--- src/rtl/seq_det_arbiter.sv ---
// Round-robin arbiter in front of one shared 4-bit serial pattern detector.
// Define SEQ_DET_OVERLAP_EN for overlapping detection (default: non-overlapping).
module seq_det_arbiter (
  input  logic       clk,
  input  logic       rst,
  input  logic [3:0] req,
  input  logic [3:0] pattern,
  input  logic       bit_in,
  input  logic       bit_vld,
  input  logic       bit_last,
  output logic [3:0] gnt,
  output logic       busy,
  output logic       det,
  output logic       done,
  output logic       abort,
  output logic [1:0] done_id,
  output logic [7:0] match_cnt
);

  localparam logic [1:0] S_IDLE  = 2'd0;
  localparam logic [1:0] S_GRANT = 2'd1;
  localparam logic [1:0] S_RUN   = 2'd2;
  localparam logic [1:0] S_DONE  = 2'd3;

  logic [1:0] state_q, state_d;
  logic [3:0] gnt_q, gnt_d;
  logic [1:0] idx_q, idx_d;
  logic [1:0] ptr_q, ptr_d;
  logic [3:0] pat_q, pat_d;
  logic [2:0] hist_q, hist_d;
  logic [1:0] hcnt_q, hcnt_d;
  logic [7:0] cnt_q, cnt_d;
  logic       abt_q, abt_d;
  logic [1:0] did_q, did_d;
  logic [7:0] mcnt_q, mcnt_d;

  logic [1:0] win;
  logic [1:0] cand;
  logic       found;
  logic       last_bit;
  logic       drop;
  logic       in_run;
  logic       hit;

  always_comb begin
    win   = ptr_q;
    cand  = ptr_q;
    found = 1'b0;
    for (int k = 1; k <= 4; k++) begin
      cand = ptr_q + 2'(k);
      if (!found && req[cand]) begin
        win   = cand;
        found = 1'b1;
      end
    end
  end

  assign last_bit = bit_vld & bit_last;
  assign in_run   = (state_q == S_RUN);
  // Losing the request aborts unless the final bit arrives the same cycle.
  assign drop     = ~req[idx_q] & ~last_bit;
  assign hit      = (hcnt_q == 2'd3) && ({hist_q, bit_in} == pat_q);
  assign det      = in_run & bit_vld & ~drop & hit;

  always_comb begin
    state_d = state_q;
    gnt_d   = gnt_q;
    idx_d   = idx_q;
    ptr_d   = ptr_q;
    pat_d   = pat_q;
    hist_d  = hist_q;
    hcnt_d  = hcnt_q;
    cnt_d   = cnt_q;
    abt_d   = abt_q;
    did_d   = did_q;
    mcnt_d  = mcnt_q;
    case (state_q)
      S_IDLE: begin
        if (|req) begin
          gnt_d   = 4'd1 << win;
          idx_d   = win;
          pat_d   = pattern;
          state_d = S_GRANT;
        end
      end
      S_GRANT: begin
        hist_d  = 3'd0;
        hcnt_d  = 2'd0;
        cnt_d   = 8'd0;
        abt_d   = 1'b0;
        state_d = S_RUN;
      end
      S_RUN: begin
        if (drop) begin
          abt_d   = 1'b1;
          state_d = S_DONE;
        end else begin
          if (bit_vld) begin
            hist_d = {hist_q[1:0], bit_in};
`ifdef SEQ_DET_OVERLAP_EN
            hcnt_d = (hcnt_q == 2'd3) ? 2'd3 : hcnt_q + 2'd1;
`else
            if (det)
              hcnt_d = 2'd0;
            else
              hcnt_d = (hcnt_q == 2'd3) ? 2'd3 : hcnt_q + 2'd1;
`endif
          end
          if (det && cnt_q != 8'hff)
            cnt_d = cnt_q + 8'd1;
          if (last_bit)
            state_d = S_DONE;
        end
      end
      S_DONE: begin
        mcnt_d  = cnt_q;
        did_d   = idx_q;
        ptr_d   = idx_q;
        gnt_d   = 4'd0;
        state_d = S_IDLE;
      end
      default: state_d = S_IDLE;
    endcase
  end

  always_ff @(posedge clk or posedge rst) begin
    if (rst) begin
      state_q <= S_IDLE;
      gnt_q   <= 4'd0;
      idx_q   <= 2'd0;
      ptr_q   <= 2'd3;
      pat_q   <= 4'd0;
      hist_q  <= 3'd0;
      hcnt_q  <= 2'd0;
      cnt_q   <= 8'd0;
      abt_q   <= 1'b0;
      did_q   <= 2'd0;
      mcnt_q  <= 8'd0;
    end else begin
      state_q <= state_d;
      gnt_q   <= gnt_d;
      idx_q   <= idx_d;
      ptr_q   <= ptr_d;
      pat_q   <= pat_d;
      hist_q  <= hist_d;
      hcnt_q  <= hcnt_d;
      cnt_q   <= cnt_d;
      abt_q   <= abt_d;
      did_q   <= did_d;
      mcnt_q  <= mcnt_d;
    end
  end

  assign gnt       = gnt_q;
  assign busy      = (state_q != S_IDLE);
  assign done      = (state_q == S_DONE) & ~abt_q;
  assign abort     = (state_q == S_DONE) & abt_q;
  assign done_id   = did_q;
  assign match_cnt = mcnt_q;

endmodule
--- config.mk ---
export PLATFORM = asap7
export DESIGN_NAME = seq_det_arbiter
export DESIGN_NICKNAME = d
export VERILOG_FILES = /design/src/rtl/seq_det_arbiter.sv
export SDC_FILE = /design/constraint.sdc
export NUM_CORES = 1
export LEC_CHECK = 0
export ABC_AREA = 1
export BUFFER_PORTS_ARGS = -buffer_cell BUFx2_ASAP7_75t_R
export CAP_MARGIN = 15
export CORE_ASPECT_RATIO = 0.6
export CORE_MARGIN = 1
export CORE_UTILIZATION = 35
export CORNER = TC
export CTS_CLUSTER_DIAMETER = 5
export DETAILED_ROUTE_END_ITERATION = 6
export HOLD_SLACK_MARGIN = 15.0
export PLACE_DENSITY = 0.51
export SLEW_MARGIN = 20
export SYNTH_ARGS = -nofsm -noshare
export SYNTH_HDL_FRONTEND = slang
export SYNTH_SLANG_ARGS = --single-unit
--- constraint.sdc ---
# times in ps, capacitances in fF
create_clock -name clk -period 360 [get_ports clk]
set_input_delay 36 -clock clk [delete_from_list [all_inputs] [get_ports clk]]
set_output_delay 36 -clock clk [all_outputs]
set_load 5 [all_outputs]
==> impl_results.md, run 1 <==
* Post CTS Setup Buffer Count at 0
* All-Layer GR Usage at 0.05730
* Synth area leaders: DFFASRHQNx1 (43%), NOR2x1 (8.6%), NAND2x1 (7.3%)
* Bufs on Longest Clock Path at 2
* RSZ-0062 raised after global routing: false
* Tcrit/Tclk final at 0.9242
* Root Buffer: BUFx4
* Flops & latches, synth at 38
* Post-layout nets at 347
* Peak supply drop at about 3.4 mV
* Max-slew violation count at 0
* First-pass GRT wire length at 989 um
* Synth async-reset ratio at 1.000
* Share of the synthesized area in the top cell type at 0.4288
* Area leader, netlist: DFFASRHQNx1
* TNS Setup at 0 ps
* First-pass iteration count of the detailed router at 3
* Chip width at approximately 15 um
* Row cnt at 27
* CP cell instances: INVx2 > NAND2x1 > AOI21x1 > INVx1 > AOI21x1 > NAND2x1 > INVx1 > BUFx2
* CP max stage cell: DFFASRHQNx1
* IO buf count at 30
* LEAKAGE at 26.08 nW
* Reg area at 14.41 um^2
* WP data arrival at approximately 300 ps
* Post-layout util at 0.4406
* I/O pin count at 31
* Placed Area at 38.93 um^2
* Post-route ant nets at 0
* Area of the die at ~140 um^2
* Avg Cell Area, Syn at 0.1328 um^2
* Worst Path Buf+Inv at 4
* Startpoint types: flip-flop
* Multi-input gate area at between 15 and 20 um^2
* Crit path kind: flip-flop to output pin
* Status: finished, final reports clean
* Overflow after GRT at 0
* Syn-to-layout area delta at 20.31%
* Data required time at the worst endpoint at about 320 ps
* Post-DP HPWL at roughly 480 um
* Max Cap Violations at 0
* Sequential area share after synthesis at 0.4288
* GP Congestion at 0.5217
* Synth top cells by count: INVx1 (48), DFFASRHQNx1 (38), NOR2x1 (33)
* Placed insts at 372
* Die Height at 9.588 um
* Synth cell types at 24
* Worst-Margin Slew at roughly 210 ps
* Ys flop type: DFFASRHQNx1
* YS warnings at 1
* Sink Count at 38
* FILL cells at a little over 500
* Max-slew headroom at 0.3430
* Final setup fails at 0
* CTS tree: done
* Clk slew on worst S/H paths at about 25 ps
* DRT iter0 DRCs at 52
* N_diodes at 0
* Finished Cell Area at approximately 40 um^2
* Synthesized area at 33.59 um^2
* Worst-Skew Late Latency at between 50 and 60 ps
* Final min period at 332.7 ps
* DR vias at 2261
* DRC at 0
* Largest net degree at the start of global routing at 23
* Hold Fails Final Rpt at 0
* Number of global-route vias before repair at ~2000
* Crit end category: output pin
* Pwr Density at 13910 nW/um^2
* Max incr delay on CP at 86 ps
* Starting density of the core at 0.3662
* Worst min path class: input pin to flip-flop
* Vias per cell at 5.812
* Clock skew at 4.034 ps
* Share of layout cells above drive strength 1 at 0.2239
* Hold-fix buffers, CTS at 9
* Wire per inst at about 1.6 um
* CTS resizes at 0
* CP top delay family: flip-flops
* Core box area at 91.72 um^2
* Post-Route WL at 613 um
* CP max FO at 6
* CTS H-tree depth at 2
* Fmax at 3005 MHz
* Non-filler cells, final at 389
* Count leader, synth: INVx1
* Cells after Synth at 253
* CTS Buf Count at 5
[routing by layer]
| metal | GRT usage | wire, um | up-vias |
|---|---|---|---|
| M5 | 0.01424 | 13 | 0 |
| M6 | 0 | 0 | 0 |
| M4 | 0.02332 | 43 | 16 |
| M1 | - | - | 911 |
| M7 | 0 | 0 | - |
| M3 | 0.08309 | 227 | 81 |
| M2 | 0.1628 | 329 | 1253 |
[report_power, final]
| group | switching (mW) | internal, mW |
|---|---|---|
| sequential | 0.0383 | 0.143 |
| combinational | 0.184 | 0.115 |
| clock | 0.0454 | 0.0367 |
[cell usage in the layout, fill, tap and decap left out, types with 5 or more instances in the layout]
cell	count
AOI21x1	12
INVx1	48
DFFASRHQNx1	38
BUFx2	39
AND2x2	8
OA21x2	5
AO21x1	23
TIEHIx1	38
OAI21x1	18
BUFx4	5
NAND2x1	28
NOR2x1	33
[sequential cells by signal, summed over array words and instances, names as in the netlist]
register	cells
pat_q	4
idx_q	2
hcnt_q	2
hist_q	3
done_id	2
cnt_q	8
gnt	4
abt_q	1
match_cnt	8
state_q	2
ptr_q	2
[cell type report]
cell class / instances / area share
multi-input cells: 159 / 0.4098
flip-flops and latches: 38 / 0.3564
well taps: 54 / 0.03896
repair buffers: 42 / 0.07828
clock inverters: 2 / 0.003608
tie cells: 38 / 0.04113
inverters: 50 / 0.05483
clock buffers: 6 / 0.01696
[worst reg2reg max path: stages, from the launching register on]
cell,delay [ps]
DFFASRHQNx1,84
INVx2,20
NAND2x1,16
AOI21x1,15
OAI21x1,35
NOR2x2,27
AOI21x1,45
NAND2x1,21
NAND2x1,14
[path summary, 6_finish.rpt]
kind | from | endpoint | slack, ps | depth (start not counted)
max in group asynchronous | rst | hist_q[0]$_DFFE_PP0P_ | 234 | 3
max | idx_q[0]$_DFFE_PP0P_ | det | 27 | 8
max reg2reg | idx_q[0]$_DFFE_PP0P_ | cnt_q[4]$_DFFE_PP0P_ | 66 | 8
min reg2reg | gnt[0]$_DFFE_PP0P_ | gnt[0]$_DFFE_PP0P_ | 58 | 1
min | bit_last | state_q[0]$_DFFE_PP0P_ | 21 | 3
min in group asynchronous | rst | done_id[0]$_DFFE_PP0P_ | 27 | 2
[logic make-up (layout without fill, tap and decap cells)]
family	count (synthesis)	in the layout	share of synthesized area
flip-flops	38	38	0.4288
other	1	38	0.001302
XOR/XNOR	8	8	0.03906
AND/OR/NAND/NOR	84	84	0.2374
buffers and inverters	55	100	0.07682
AO/OA/AOI/OAI	67	67	0.2166
[per-stage QoR]
| stage | power (mW) | hold slack, ps | setup slack, ps |
|---|---|---|---|
| global route | 0.5878 | 18.49 | 10.48 |
| detailed placement | 0.4842 | 58.96 | 59.87 |
| global placement | 0.4845 | 59.08 | 65.36 |
| finish | 0.5621 | 20.81 | 27.27 |
| floorplan | 0.4392 | 43.90 | 86.12 |
| CTS | 0.5667 | 20.23 | 22.55 |
Power figures use the tool's default switching activity.
==> inputs of run 2 (changes only) <==
PLACE_DENSITY = 0.64   (was 0.51)
==> run 2 against run 1 <==
Compared with the run above:
- clock power decreased by 7.6%
- clock-buffer cell count down 1
- power fell by 0.75%
- critical path depth is the same
- critical path type unchanged
==> impl_results.md, run 2 (synthesis gave the netlist of run 1 again) <==
* Status: finished, final reports clean
* Row cnt at 27 (unchanged)
* Peak supply drop at 3.069 mV (-10%)
* Reg2Reg Setup Slack at 65 ps (about the same)
* N_diodes at 0 (unchanged)
* Worst min path class: input pin to asynchronous set/reset pin
* Sink Count at 38 (unchanged)
* Root Buffer: BUFx4
* Max-slew headroom at 0.5988 (+0.2558)
* CTS H-tree depth at 2 (unchanged)
* Largest net degree at the start of global routing at 26 (+13%)
* Crit. Startpoint: idx_q[0]$_DFFE_PP0P_
* CTS resizes at 0 (unchanged)
* Final setup fails at 0 (unchanged)
* Post CTS Setup Buffer Count at 0 (unchanged)
* Starting density of the core at 0.3662 (unchanged)
* Max-slew violation count at 0 (unchanged)
* Max Cap Violations at 0 (unchanged)
* Dpl ws at 59.33 ps (-0.5466 ps)
* Crit path kind: flip-flop to output pin
* Min Hold Slack at 19.73 ps (-1.087 ps)
* Post-DP HPWL at 488.4 um (+1.8%)
* DRC at 0 (unchanged)
* RSZ-0062 raised after global routing: false
* Worst R2R Start: idx_q[0]$_DFFE_PP0P_
* DR vias at 2299 (+1.7%)
* Worst-Margin Slew at 128.4 ps (-81.87 ps)
* Startpoint types: flip-flop
* Post-Route WL at 623 um (+1.6%)
* All-Layer GR Usage at 0.05900 (+0.001702)
* Tcrit/Tclk final at 0.9276 (+0.003368)
* CP max FO at 6 (unchanged)
* Core box area at 91.72 um^2 (unchanged)
* Share of layout cells above drive strength 1 at 0.2262 (+0.002310)
* Area of the die at 140.4 um^2 (unchanged)
* Data required time at the worst endpoint at 324 ps (about the same)
* FILL cells at 495 (-4.3%)
* IO buf count at 30 (unchanged)
* TNS Setup at 0 ps (unchanged)
* CTS Buf Count at 5 (unchanged)
* Chip width at 14.65 um (unchanged)
* DRT iter0 DRCs at 28 (-46%)
* First-pass GRT wire length at 1.031 mm (+4.2%)
* Pwr Density at 13820 nW/um^2 (-0.60%)
* I/O pin count at 31 (unchanged)
* Post-route setup slack at 26.06 ps (-1.213 ps)
* Commonest non-fill, non-tap cells in the layout: INVx1 (48), BUFx2 (40), DFFASRHQNx1 (38), TIEHIx1 (38), NOR2x1 (33)
* Bufs on Longest Clock Path at 2 (unchanged)
* Fmax at 2995 MHz (-0.36%)
* Worst-Skew Late Latency at 57 ps (about the same)
* Post-route ant nets at 0 (unchanged)
* Syn-to-layout area delta at 20.14%
* First-pass iteration count of the detailed router at 2 (-1)
* LEAKAGE at 25.94 nW (-0.56%)
* Overflow after GRT at 0 (unchanged)
* CTS tree: done
* Tot Pwr at 0.5579 mW (-0.75%)
* Vias per cell at 5.895 (+1.4%)
* Most common cell after layout, fill and taps aside: INVx1
* WP data arrival at 298 ps (about the same)
* GP Congestion at 0.5234 (+0.33%)
* Clock skew at 3.375 ps (-0.6590 ps)
* Number of global-route vias before repair at 2117 (+6.0%)
* Final min period at 333.9 ps (+1.213 ps)
* Post-layout nets at 348 (+0.29%)
* Wire per inst at 1.597 um (+1.4%)
* Hold Fails Final Rpt at 0 (unchanged)
* Die Height at 9.588 um (unchanged)
* Clk slew on worst S/H paths at 25 ps (about the same)
* Crit end category: output pin
==> run 2: layout make-up <==
class,count,area (um^2),share of cell area
tap,54,1.575,0.03902
tie,38,1.662,0.04119
multi-input combinational,159,16.56,0.4104
sequential,38,14.41,0.3569
clock inverter,3,0.2479,0.006142
clock buffer,5,0.5103,0.01264
inverter,50,2.216,0.05491
timing repair buffer,43,3.178,0.07876
==> run 2: power by group <==
| part | leakage, nW | switching [mW] | total (mW) | internal (mW) |
|---|---|---|---|---|
| sequential | 5.85 | 0.0380 | 0.181 | 0.143 |
| clock | 0.878 | 0.0467 | 0.0759 | 0.0293 |
| combinational | 19.2 | 0.186 | 0.301 | 0.115 |
==> run 2: metal layers <==
metal | up-vias | global-route usage | wire [um]
M4 | 19 | 0.02246 | 66
M3 | 115 | 0.09339 | 239
M6 | 0 | 0 | 0
M2 | 1252 | 0.1571 | 298
M5 | 0 | 0.01827 | 19
M1 | 913 | - | -
M7 | - | 0 | 0
==> run 2: worst paths after layout <==
check | to | depth (start not counted)
hold / removal | match_cnt[3]$_DFFE_PP0P_ | 3
min in group clk | state_q[0]$_DFFE_PP0P_ | 3
hold reg to reg | gnt[2]$_DFFE_PP0P_ | 1
setup reg to reg | cnt_q[7]$_DFFE_PP0P_ | 8
setup / recovery | det | 8
max in group asynchronous | cnt_q[6]$_DFFE_PP0P_ | 4
==> run 2: what timing repair did <==
item                                   4_1_cts  5_1_grt
setup endpoints to repair                    0        0
hold buffers                                10        0
endpoints found under the hold margin       16        0
==> run 2: stage by stage <==
step	utilization	instances	instance area, um^2
6_report	0.4400	390	40.36
5_1_grt	0.4400	390	40.36
4_1_cts	0.4400	390	40.36
3_5_place_dp	0.4238	372	38.87
3_3_place_gp	0.4238	372	38.87
2_1_floorplan	-	290	35.21
==> run 2: worst max-delay path, cell delays in order (launching register included) <==
cell	delay, ps
DFFASRHQNx1	86
INVx2	22
NAND2x1	12
AOI21x1	17
INVx1	20
AOI21x1	30
NAND2x1	14
INVx1	10
BUFx2	27
==> inputs of run 3 (changes only) <==
==> constraint.sdc (replaced) <==
# times in ps, capacitances in fF
create_clock -name clk -period 360 [get_ports clk]
set_input_delay 72 -clock clk [delete_from_list [all_inputs] [get_ports clk]]
set_output_delay 72 -clock clk [all_outputs]
set_load 5 [all_outputs]
==> run 3 against run 2 <==
Compared with the run above:
- wire length down 0.80%
- critical path type unchanged
- clock skew down 0.12 ps
- cell count down 1.0%
- flip-flop and latch count unchanged
- via count down 2.2%
- power up 5.1%
- utilization up 0.17 points
- die area unchanged
- register-to-register slack better by 4 ps
- sequential power about the same
- worst setup slack worse by 11 ps
==> impl_results.md, run 3 (synthesis gave the netlist of run 1 again) <==
* Max-slew headroom at 0.6809 (+0.08207)
* CTS Buf Count at 5 (unchanged)
* Vias per cell at 5.824 (-1.2%)
* Worst-Skew Late Latency at 57 ps (about the same)
* Worst R2R Start: state_q[1]$_DFFE_PP0P_
* Starting density of the core at 0.3662 (unchanged)
* Peak supply drop at 3.366 mV (+9.7%)
* Post-Route WL at 618 um (-0.80%)
* Tot Pwr at 0.5864 mW (+5.1%)
* Number of global-route vias before repair at 2047 (-3.3%)
* Max incr delay on CP at 63 ps (-23 ps)
* Most common cell after layout, fill and taps aside: INVx1
* Data required time at the worst endpoint at 288 ps (-36 ps)
* Min Hold Slack at 32.59 ps (+12.86 ps)
* Bufs on Longest Clock Path at 2 (unchanged)
* Max Cap Violations at 0 (unchanged)
* Core box area at 91.72 um^2 (unchanged)
* GP Congestion at 0.5638 (+7.7%)
* Clk slew on worst S/H paths at 24 ps (about the same)
* N_diodes at 0 (unchanged)
* CP top delay family: buffers and inverters
* Final min period at 344.7 ps (+10.77 ps)
* Pwr Density at 14470 nW/um^2 (+4.7%)
* DRC at 0 (unchanged)
* All-Layer GR Usage at 0.05833 (-0.0006712)
* WL M4 at 57 um (-14%)
* Clock skew at 3.258 ps (-0.1171 ps)
* Largest net degree at the start of global routing at 29 (+12%)
* CTS H-tree depth at 2 (unchanged)
* First-pass iteration count of the detailed router at 3 (+1)
* I/O pin count at 31 (unchanged)
* Crit end category: output pin
* Wl on M2 at 300 um (+0.67%)
* Post-route ant nets at 0 (unchanged)
* CP max FO at 5 (-1)
* WP data arrival at 273 ps (-25 ps)
* Placed insts at 373 (+0.27%)
* Die Height at 9.588 um (unchanged)
* Crit. Startpoint: idx_q[0]$_DFFE_PP0P_
* Post-DP HPWL at 487.7 um (-0.14%)
* TNS Setup at 0 ps (unchanged)
* M3 wire len at 241 um (+0.84%)
* Non-filler cells, final at 386 (-1.0%)
* Chip width at 14.65 um (unchanged)
* Share of layout cells above drive strength 1 at 0.2229 (-0.003299)
* Area of the die at 140.4 um^2 (unchanged)
* Fmax at 2901 MHz (-3.1%)
* Commonest non-fill, non-tap cells in the layout: INVx1 (47), DFFASRHQNx1 (38), TIEHIx1 (38)
* Status: finished, final reports clean
* First-pass GRT wire length at 1.022 mm (-0.87%)
* Syn-to-layout area delta at 20.62%
* LEAKAGE at 26.71 nW (+3.0%)
* DRT iter0 DRCs at 31 (+11%)
* Post-layout util at 0.4417 (+0.001748)
* Tcrit/Tclk final at 0.9575 (+0.02992)
* Max-slew violation count at 0 (unchanged)
* Sink Count at 38 (unchanged)
* Hold-fix buffers, CTS at 0 (-10)
* Worst min path class: input pin to flip-flop
* DR vias at 2248 (-2.2%)
* Overflow after GRT at 0 (unchanged)
* Root Buffer: BUFx4
* Hold Crit Start: pattern[0]
* Final setup fails at 0 (unchanged)
* Post-layout nets at 344 (-1.1%)
* Startpoint types: flip-flop
* CP max stage cell: DFFASRHQNx1
* Worst Path Buf+Inv at 5 (+1)
* IO buf count at 30 (unchanged)
* CTS tree: done
* Row cnt at 27 (unchanged)
* CP cell instances: BUFx6f > INVx2 > NAND2x1 > AOI21x1 > INVx2 > AOI21x1 > NAND2x1 > INVx1 > BUFx3
* Wire per inst at 1.601 um (+0.23%)
* Crit path kind: flip-flop to output pin
* Worst-Margin Slew at 102.1 ps (-26.26 ps)
* RSZ-0062 raised after global routing: false
* Hold Fails Final Rpt at 0 (unchanged)
## run 3: cell count changes in the layout (fill, tap and decap cells not counted), sizes merged
cell  delta
BUF      -2
INV      -2
## run 3: where the power goes
group	total [mW]	internal (mW)	switching [mW]
sequential	0.178	0.143	0.0348
clock	0.0921	0.0473	0.0448
combinational	0.316	0.125	0.192
total	0.586	0.315	0.271
## run 3: timing repair
| action | CTS | global route |
|---|---|---|
| endpoints found under the hold margin | 0 | 0 |
| gates resized for setup | 1 | 2 |
| setup endpoints to repair | 1 | 2 |
| pin swaps | 1 | 1 |
| setup buffers | 3 | 2 |
## run 3: final timing paths
check | endpoint | slack (ps) | cells past startpoint
hold / removal | pat_q[0]$_DFFE_PP0P_ | 33 | 2
max in group asynchronous | pat_q[0]$_DFFE_PP0P_ | 229 | 3
setup reg to reg | cnt_q[2]$_DFFE_PP0P_ | 69 | 8
hold reg to reg | gnt[2]$_DFFE_PP0P_ | 57 | 1
min in group asynchronous | done_id[0]$_DFFE_PP0P_ | 34 | 2
setup / recovery | det | 15 | 9
## run 3: final cells by class
cell class	instances	area (um^2)
tie	38	1.662
tap	54	1.575
inverter	50	2.231
multi-input combinational	159	16.62
fill	495	51.21
clock buffer	7	0.8894
timing repair buffer	39	3.047
clock inverter	1	0.08748
sequential	38	14.41
## run 3: layer usage
layer  track usage  part of all wire
M4         0.02161             0.092
M3         0.08904              0.39
M7               0                 0
M6               0                 0
M2          0.1589              0.49
M5         0.01889             0.029
## run 3: through the flow
| stage | worst slack [ps] | cell area, um^2 |
|---|---|---|
| 6_report | 15.29 | 40.52 |
| 5_1_grt | 3.346 | 40.52 |
| 4_1_cts | 3.514 | 40.27 |
| 3_5_place_dp | 53.93 | 38.96 |
| 3_3_place_gp | 57.68 | 38.96 |
| 2_1_floorplan | 78.64 | 35.21 |
